--- src/rtl/pe_drv_pkg.sv ---
// Shared definitions for the PE stream driver: FSM encoding, cfg field layout
// and the word counts derived from a latched cfg.
package pe_drv_pkg;

   localparam int CFG_W  = 13;
   localparam int DW_BIT = 12;
   localparam int RS_LSB = 10;
   localparam int U_BIT  = 9;
   localparam int P_LSB  = 7;
   localparam int F_LSB  = 2;
   localparam int Q_LSB  = 0;

   localparam logic [3:0] S_IDLE    = 4'd0;
   localparam logic [3:0] S_CFG     = 4'd1;
   localparam logic [3:0] S_FILT_RD = 4'd2;
   localparam logic [3:0] S_FILT_TX = 4'd3;
   localparam logic [3:0] S_IFM_RD  = 4'd4;
   localparam logic [3:0] S_IFM_TX  = 4'd5;
   localparam logic [3:0] S_IPS_RD  = 4'd6;
   localparam logic [3:0] S_IPS_TX  = 4'd7;
   localparam logic [3:0] S_OPS_RX  = 4'd8;
   localparam logic [3:0] S_DONE    = 4'd9;

   // Filter words per pass: p*rs, at most 4*4 = 16, so 5 bits never overflow.
   function automatic logic [4:0] cfg_nf(input logic [CFG_W-1:0] c);
      logic [4:0] p;
      logic [4:0] rs;
      p  = {3'd0, c[P_LSB +: 2]} + 5'd1;
      rs = {3'd0, c[RS_LSB +: 2]} + 5'd1;
      return p * rs;
   endfunction

   function automatic logic [2:0] cfg_np(input logic [CFG_W-1:0] c);
      return c[DW_BIT] ? ({1'b0, c[Q_LSB +: 2]} + 3'd1) : ({1'b0, c[P_LSB +: 2]} + 3'd1);
   endfunction

   // First column needs the full rs window; later columns slide by U.
   function automatic logic [2:0] cfg_ifm_words(input logic [CFG_W-1:0] c, input logic first_col);
      return first_col ? ({1'b0, c[RS_LSB +: 2]} + 3'd1) : ({2'd0, c[U_BIT]} + 3'd1);
   endfunction

   function automatic logic [4:0] cfg_last_col(input logic [CFG_W-1:0] c);
      return c[F_LSB +: 5];
   endfunction

endpackage

--- src/rtl/pe_word_tx.sv ---
// One-word stream sender: presents a freshly read buffer word the cycle it arrives.
// Zero added latency; if ready is low the word is parked and held stable until accepted.
module pe_word_tx #(
   parameter int DATA_BITS = 32
) (
   input  logic                 clk,
   input  logic                 rst,
   input  logic                 load,
   input  logic [DATA_BITS-1:0] din,
   output logic [DATA_BITS-1:0] dout,
   output logic                 valid,
   input  logic                 ready,
   output logic                 accepted
);

   logic                 held;
   logic [DATA_BITS-1:0] hold_q;

   assign valid    = load | held;
   assign dout     = held ? hold_q : (load ? din : '0);
   assign accepted = valid & ready;

   always_ff @(posedge clk or posedge rst) begin
      if (rst) begin
         held   <= 1'b0;
         hold_q <= '0;
      end else if (load && !ready) begin
         held   <= 1'b1;
         hold_q <= din;
      end else if (held && ready) begin
         held   <= 1'b0;
      end
   end

endmodule

--- src/rtl/pe_stream_driver.sv ---
// Feeds one PE from the global buffer (filter, ifmap, ipsum streams) and writes its opsums back.
// 1-cycle buffer read latency, one word per 2 cycles; streams hold data/valid while ready is low.
module pe_stream_driver
   import pe_drv_pkg::*;
#(
   parameter int DATA_BITS   = 32,
   parameter int ADDR_W      = 16,
   parameter int CONFIG_SIZE = 13
) (
   input  logic                   clk,
   input  logic                   rst,
   input  logic                   start,
   input  logic [CONFIG_SIZE-1:0] cfg,
   input  logic [ADDR_W-1:0]      filter_base,
   input  logic [ADDR_W-1:0]      ifmap_base,
   input  logic [ADDR_W-1:0]      ipsum_base,
   input  logic [ADDR_W-1:0]      opsum_base,
   output logic                   busy,
   output logic                   done,
   output logic                   buf_rd_en,
   output logic [ADDR_W-1:0]      buf_rd_addr,
   input  logic [DATA_BITS-1:0]   buf_rd_data,
   output logic                   buf_wr_en,
   output logic [ADDR_W-1:0]      buf_wr_addr,
   output logic [DATA_BITS-1:0]   buf_wr_data,
   output logic                   pe_en,
   output logic [CONFIG_SIZE-1:0] pe_config,
   output logic [DATA_BITS-1:0]   filter,
   output logic [DATA_BITS-1:0]   ifmap,
   output logic [DATA_BITS-1:0]   ipsum,
   output logic                   filter_valid,
   output logic                   ifmap_valid,
   output logic                   ipsum_valid,
   input  logic                   filter_ready,
   input  logic                   ifmap_ready,
   input  logic                   ipsum_ready,
   input  logic [DATA_BITS-1:0]   opsum,
   input  logic                   opsum_valid,
   output logic                   opsum_ready
);

   logic [3:0]             state;
   logic [CONFIG_SIZE-1:0] cfg_q;
   logic [ADDR_W-1:0]      fbase_q, ibase_q, pbase_q, obase_q;
   logic [ADDR_W-1:0]      iidx;
   logic [ADDR_W-1:0]      col_off;
   logic [4:0]             fidx;
   logic [4:0]             col;
   logic [2:0]             k;
   logic                   rd_q;
   logic [4:0]             nf;
   logic [2:0]             np;
   logic [2:0]             ifm_n;
   logic                   f_acc, i_acc, p_acc;
   logic                   ops_wr;

   assign nf     = cfg_nf(cfg_q);
   assign np     = cfg_np(cfg_q);
   assign ifm_n  = cfg_ifm_words(cfg_q, col == 5'd0);
   assign ops_wr = (state == S_OPS_RX) && opsum_valid;

   assign busy        = (state != S_IDLE) && (state != S_DONE);
   assign done        = (state == S_DONE);
   assign pe_en       = (state == S_CFG);
   assign pe_config   = cfg_q;
   assign opsum_ready = (state == S_OPS_RX);
   assign buf_rd_en   = (state == S_FILT_RD) || (state == S_IFM_RD) || (state == S_IPS_RD);

   // ipsum and opsum share the same per-column layout: col*NP + k, kept as a running offset.
   always_comb begin
      buf_rd_addr = '0;
      case (state)
         S_FILT_RD: buf_rd_addr = fbase_q + ADDR_W'(fidx);
         S_IFM_RD:  buf_rd_addr = ibase_q + iidx;
         S_IPS_RD:  buf_rd_addr = pbase_q + col_off + ADDR_W'(k);
         default:   buf_rd_addr = '0;
      endcase
   end

   assign buf_wr_en   = ops_wr;
   assign buf_wr_addr = ops_wr ? (obase_q + col_off + ADDR_W'(k)) : '0;
   assign buf_wr_data = ops_wr ? opsum : '0;

   always_ff @(posedge clk or posedge rst) begin
      if (rst) begin
         state   <= S_IDLE;
         cfg_q   <= '0;
         fbase_q <= '0;
         ibase_q <= '0;
         pbase_q <= '0;
         obase_q <= '0;
         fidx    <= '0;
         iidx    <= '0;
         col     <= '0;
         col_off <= '0;
         k       <= '0;
         rd_q    <= 1'b0;
      end else begin
         rd_q <= buf_rd_en;
         case (state)
            S_IDLE: begin
               if (start) begin
                  cfg_q   <= cfg;
                  fbase_q <= filter_base;
                  ibase_q <= ifmap_base;
                  pbase_q <= ipsum_base;
                  obase_q <= opsum_base;
                  fidx    <= '0;
                  iidx    <= '0;
                  col     <= '0;
                  col_off <= '0;
                  k       <= '0;
                  state   <= S_CFG;
               end
            end
            S_CFG:     state <= S_FILT_RD;
            S_FILT_RD: state <= S_FILT_TX;
            S_FILT_TX: begin
               if (f_acc) begin
                  fidx  <= fidx + 5'd1;
                  state <= (fidx == nf - 5'd1) ? S_IFM_RD : S_FILT_RD;
               end
            end
            S_IFM_RD:  state <= S_IFM_TX;
            S_IFM_TX: begin
               if (i_acc) begin
                  iidx <= iidx + ADDR_W'(1);
                  if (k == ifm_n - 3'd1) begin
                     k     <= '0;
                     state <= S_IPS_RD;
                  end else begin
                     k     <= k + 3'd1;
                     state <= S_IFM_RD;
                  end
               end
            end
            S_IPS_RD:  state <= S_IPS_TX;
            S_IPS_TX: begin
               if (p_acc) begin
                  if (k == np - 3'd1) begin
                     k     <= '0;
                     state <= S_OPS_RX;
                  end else begin
                     k     <= k + 3'd1;
                     state <= S_IPS_RD;
                  end
               end
            end
            S_OPS_RX: begin
               if (opsum_valid) begin
                  if (k == np - 3'd1) begin
                     k       <= '0;
                     col     <= col + 5'd1;
                     col_off <= col_off + ADDR_W'(np);
                     state   <= (col == cfg_last_col(cfg_q)) ? S_DONE : S_IFM_RD;
                  end else begin
                     k <= k + 3'd1;
                  end
               end
            end
            S_DONE:    state <= S_IDLE;
            default:   state <= S_IDLE;
         endcase
      end
   end

   // Each sender loads on the first cycle of its TX state, when the read data lands.
   pe_word_tx #(.DATA_BITS(DATA_BITS)) u_filt_tx (
      .clk      (clk),
      .rst      (rst),
      .load     (rd_q && (state == S_FILT_TX)),
      .din      (buf_rd_data),
      .dout     (filter),
      .valid    (filter_valid),
      .ready    (filter_ready),
      .accepted (f_acc)
   );

   pe_word_tx #(.DATA_BITS(DATA_BITS)) u_ifm_tx (
      .clk      (clk),
      .rst      (rst),
      .load     (rd_q && (state == S_IFM_TX)),
      .din      (buf_rd_data),
      .dout     (ifmap),
      .valid    (ifmap_valid),
      .ready    (ifmap_ready),
      .accepted (i_acc)
   );

   pe_word_tx #(.DATA_BITS(DATA_BITS)) u_ips_tx (
      .clk      (clk),
      .rst      (rst),
      .load     (rd_q && (state == S_IPS_TX)),
      .din      (buf_rd_data),
      .dout     (ipsum),
      .valid    (ipsum_valid),
      .ready    (ipsum_ready),
      .accepted (p_acc)
   );

endmodule

--- config.mk ---
export PLATFORM = ihp-sg13g2
export DESIGN_NAME = pe_stream_driver
export DESIGN_NICKNAME = d
export VERILOG_FILES = /design/src/rtl/pe_drv_pkg.sv /design/src/rtl/pe_word_tx.sv /design/src/rtl/pe_stream_driver.sv
export SDC_FILE = /design/constraint.sdc
export NUM_CORES = 1
export LEC_CHECK = 0
export ABC_AREA = 0
export BUFFER_PORTS_ARGS = -buffer_cell sg13g2_buf_2
export CORE_MARGIN = 20
export CORE_UTILIZATION = 27
export DETAILED_ROUTE_END_ITERATION = 8
export GPL_TIMING_DRIVEN = 0
export SYNTH_ARGS = -nofsm -noshare
export SYNTH_HDL_FRONTEND = slang
export SYNTH_SLANG_ARGS = --single-unit
export TNS_END_PERCENT = 5
--- constraint.sdc ---
create_clock -name clk -period 15.17 [get_ports clk]
set_input_delay 3.034 -clock clk [delete_from_list [all_inputs] [get_ports clk]]
set_output_delay 3.034 -clock clk [all_outputs]
set_load 0.005 [all_outputs]
==> flow_summary.yaml <==
run_status:
  status: "finished clean"
drt:
  metal3WireLength_um: 41800
  drcViolationCount: 0
  wl_per_cell_um: 32.5
  wl_metal4_um: 1470
  drt-metal2-wl_um: 29700
  drtIter0Drc: 547
  wl_um: 73100
  ant_nets: 0
  dr.pass1.iters: 5
  vias: 13500
  viasPerCell: 5.99
floorplanning:
  rows: 83
  die_w_um: 357
  floorplan.initialDensity_pct: 27.3
  die_area_sq_um: 127000
  taps: 0
  core_area_sq_um: 99200
  pin_count: 330
  fp.dieH_um: 357
critical_path:
  cp.arrival_ns: 4.21
  crit_chain: "buf_2 -> nand2_1 -> buf_1 -> inv_1 -> buf_1 -> buf_1 -> buf_1 -> and2_1 -> buf_2"
  endpoint_kind: "primary output"
  critPathLaunchType: "primary input"
  crit_buf_inv: 7
  critPathTopFamily: "buffers and inverters"
  crit_fanout: 8
  critical_path_class: "in2out"
  cpPeakStageDelay_ns: 0.22
  worst_path_max_delay_cell: "buf_1"
  required_ns: 12.14
  cp_common_cell: "buf_1"
sta:
  setup-tns-final_ns: 0
  drv_fanout: 0
  setup_violations: 0
  whs_ns: 0.316
  finalCriticalPeriod_ns: 7.25
  worst_clock_skew_ns: 0.00932
  rsz0062_at_grt: "no"
  slew_violations: 0
  worst_slew_pin_slew_ns: 0.532
  max_slew_margin_pct: 78.8
  fin_crit_sh_pct: 47.8
  hold_violations: 0
  max_freq_mhz: 138
logic_synthesis:
  synth_seq_area_share_pct: 40.9
  synth_largest_area_cell: "dfrbpq_1"
  ys_ff_latch: 226
  ys_types: 34
  synth_nets: 1942
  synth_area_leaders: "dfrbpq_1 41%, mux2_1 11%, xnor2_1 6.1%"
  synth_area_per_cell_sq_um: 15.1
  yosys_warnings: 1
  syn-cell-area_sq_um: 27100
  synthCells: 1794
  netlist.area_leader.share_pct: 40.9
  ys.flop_type: "dfrbpq_1"
clocking:
  cts_sinks: 226
  cts_max_path_buffers: 3
  cts_tree: "done"
  htreeDepth: 3
  numCtsBuffers: 38
  clk_pin_slew_ns: 0.02
  ctsResizeCount: 0
  hold_buffers: 0
  clk_latency_ns: 0.26
  cts-root-buf: "buf_16"
  cts_post_setup_buffers_inserted: 0
placement:
  place_hpwl_um: 60200
  globalplace.congestion: 0.600
  port-buffer-count: 297
global_route:
  antenna_found_initial: 0
  grt_pass1_wl_um: 105000
  track_usage_pct: 7.23
  grt_pass1_vias: 13900
  grt_max_degree: 9
  grt-ovfl-total: 0
power:
  p_leak_nw: 4350
  ir_worst_vdd_mv: 2.05
  p_total_mw: 2.82
  power_density_nw_per_um2: 86.8
finish:
  nFillCells: 6534
  fin_nets: 2394
  layout-drive-gt1-share_pct: 16.0
  area_delta_synth_final_pct: 20.1
  diodes: 0
job:
  max_cap_viol_count: 0
worst_hold_path:
  min_path_type: "reg2reg"
-- cells in the mapped netlist (34+ instances only) --
| master | n |
|---|---|
| o21ai_1 | 115 |
| nand3_1 | 47 |
| inv_1 | 144 |
| a22oi_1 | 120 |
| and2_1 | 65 |
| xnor2_1 | 113 |
| nand2_1 | 122 |
| nor2_1 | 145 |
| a21oi_1 | 59 |
| mux2_1 | 171 |
| nor3_1 | 34 |
| dfrbpq_1 | 226 |
| buf_1 | 211 |
| xor2_1 | 65 |
-- metrics by stage --
step                      std cells  setup WS, ns  utilization [%]  area [sq um]
after detailed placement       2206          7.83             30.8         30600
after global placement         2091          6.31             30.0         29700
after CTS                      2248          7.83             32.7         32500
final                          2248          7.92             32.7         32500
after floorplan                1794          8.10                -         27100
after global routing           2248          7.73             32.7         32500
-- kinds of logic (layout without fill, tap and decap cells) --
group | Yosys count | in the layout | share of synthesized area, %
AOI/OAI and AO/OA | 320 | 320 | 12.0
xor gates and xnor gates | 178 | 178 | 9.55
buffers and inverters | 371 | 825 | 9.51
DFF | 226 | 226 | 40.9
muxes | 171 | 171 | 11.5
and+or+nand+nor | 528 | 528 | 16.6
-- worst paths after layout --
path | slack, ns | endpoint | cells past startpoint | startpoint
worst max register to register | 12.55 | col_off[15] | 16 | pe_config[8]
min in group asynchronous | 3.37 | obase_q[12] | 4 | rst
worst max-delay path | 7.92 | buf_wr_data[30] | 9 | opsum_valid
max in group asynchronous | 10.86 | u_ifm_tx.hold_q[22] | 7 | rst
worst min-delay path | 0.32 | u_filt_tx.hold_q[7] | 1 | u_filt_tx.hold_q[7]
worst min register to register | 0.32 | u_filt_tx.hold_q[7] | 1 | u_filt_tx.hold_q[7]
-- layout make-up --
type                    count  area (sq um)  area share, %
plain buffers             227          1790           5.51
multi-input cells        1197         13400           41.3
flip-flops and latches    226         11100           34.1
clock buffers              42          1910           5.86
repair buffers            412          3530           10.9
inverters                 144           784           2.41
-- cell usage in the layout, fill, tap and decap left out, drive strengths merged --
cell	netlist	final
buf	227	681
dfrbpq	226	226
mux2	171	171
nor2	146	146
inv	144	144
nand2	123	123
a22oi	120	120
o21ai	115	115
xnor2	113	113
xor2	65	65
and2	65	65
a21oi	59	59
nand3	47	47
nor3	35	35
nand4	28	28
nand2b	21	21
nor2b	17	17
or2	16	16
a221oi	14	14
a21o	12	12
and3	9	9
nor4	9	9
and4	5	5
or3	4	4
nand3b	3	3
-- power breakdown --
group,internal (mW),switching [mW]
Sequential,1.15,0.0913
Combinational,0.441,0.531
Clock,0.403,0.199
Total,1.99,0.821
-- flip-flops by register name, summed over array words and instances, names as in the netlist, 13 cells and up --
name,count
u_ips_tx.hold_q,32
col_off,16
iidx,16
u_filt_tx.hold_q,32
fbase_q,16
pe_config,13
obase_q,16
ibase_q,16
pbase_q,16
u_ifm_tx.hold_q,32
-- metal layers --
layer / up-vias / GRT usage [%] / share of wire (%)
Metal1: 7031 / - / -
Metal2: 6162 / 13.6 / 41
Metal3: 262 / 15.0 / 57
Metal4: 7 / 0.0434 / 2.0
Metal5: - / 0 / 0.10
(Power assumes the default switching activity.)
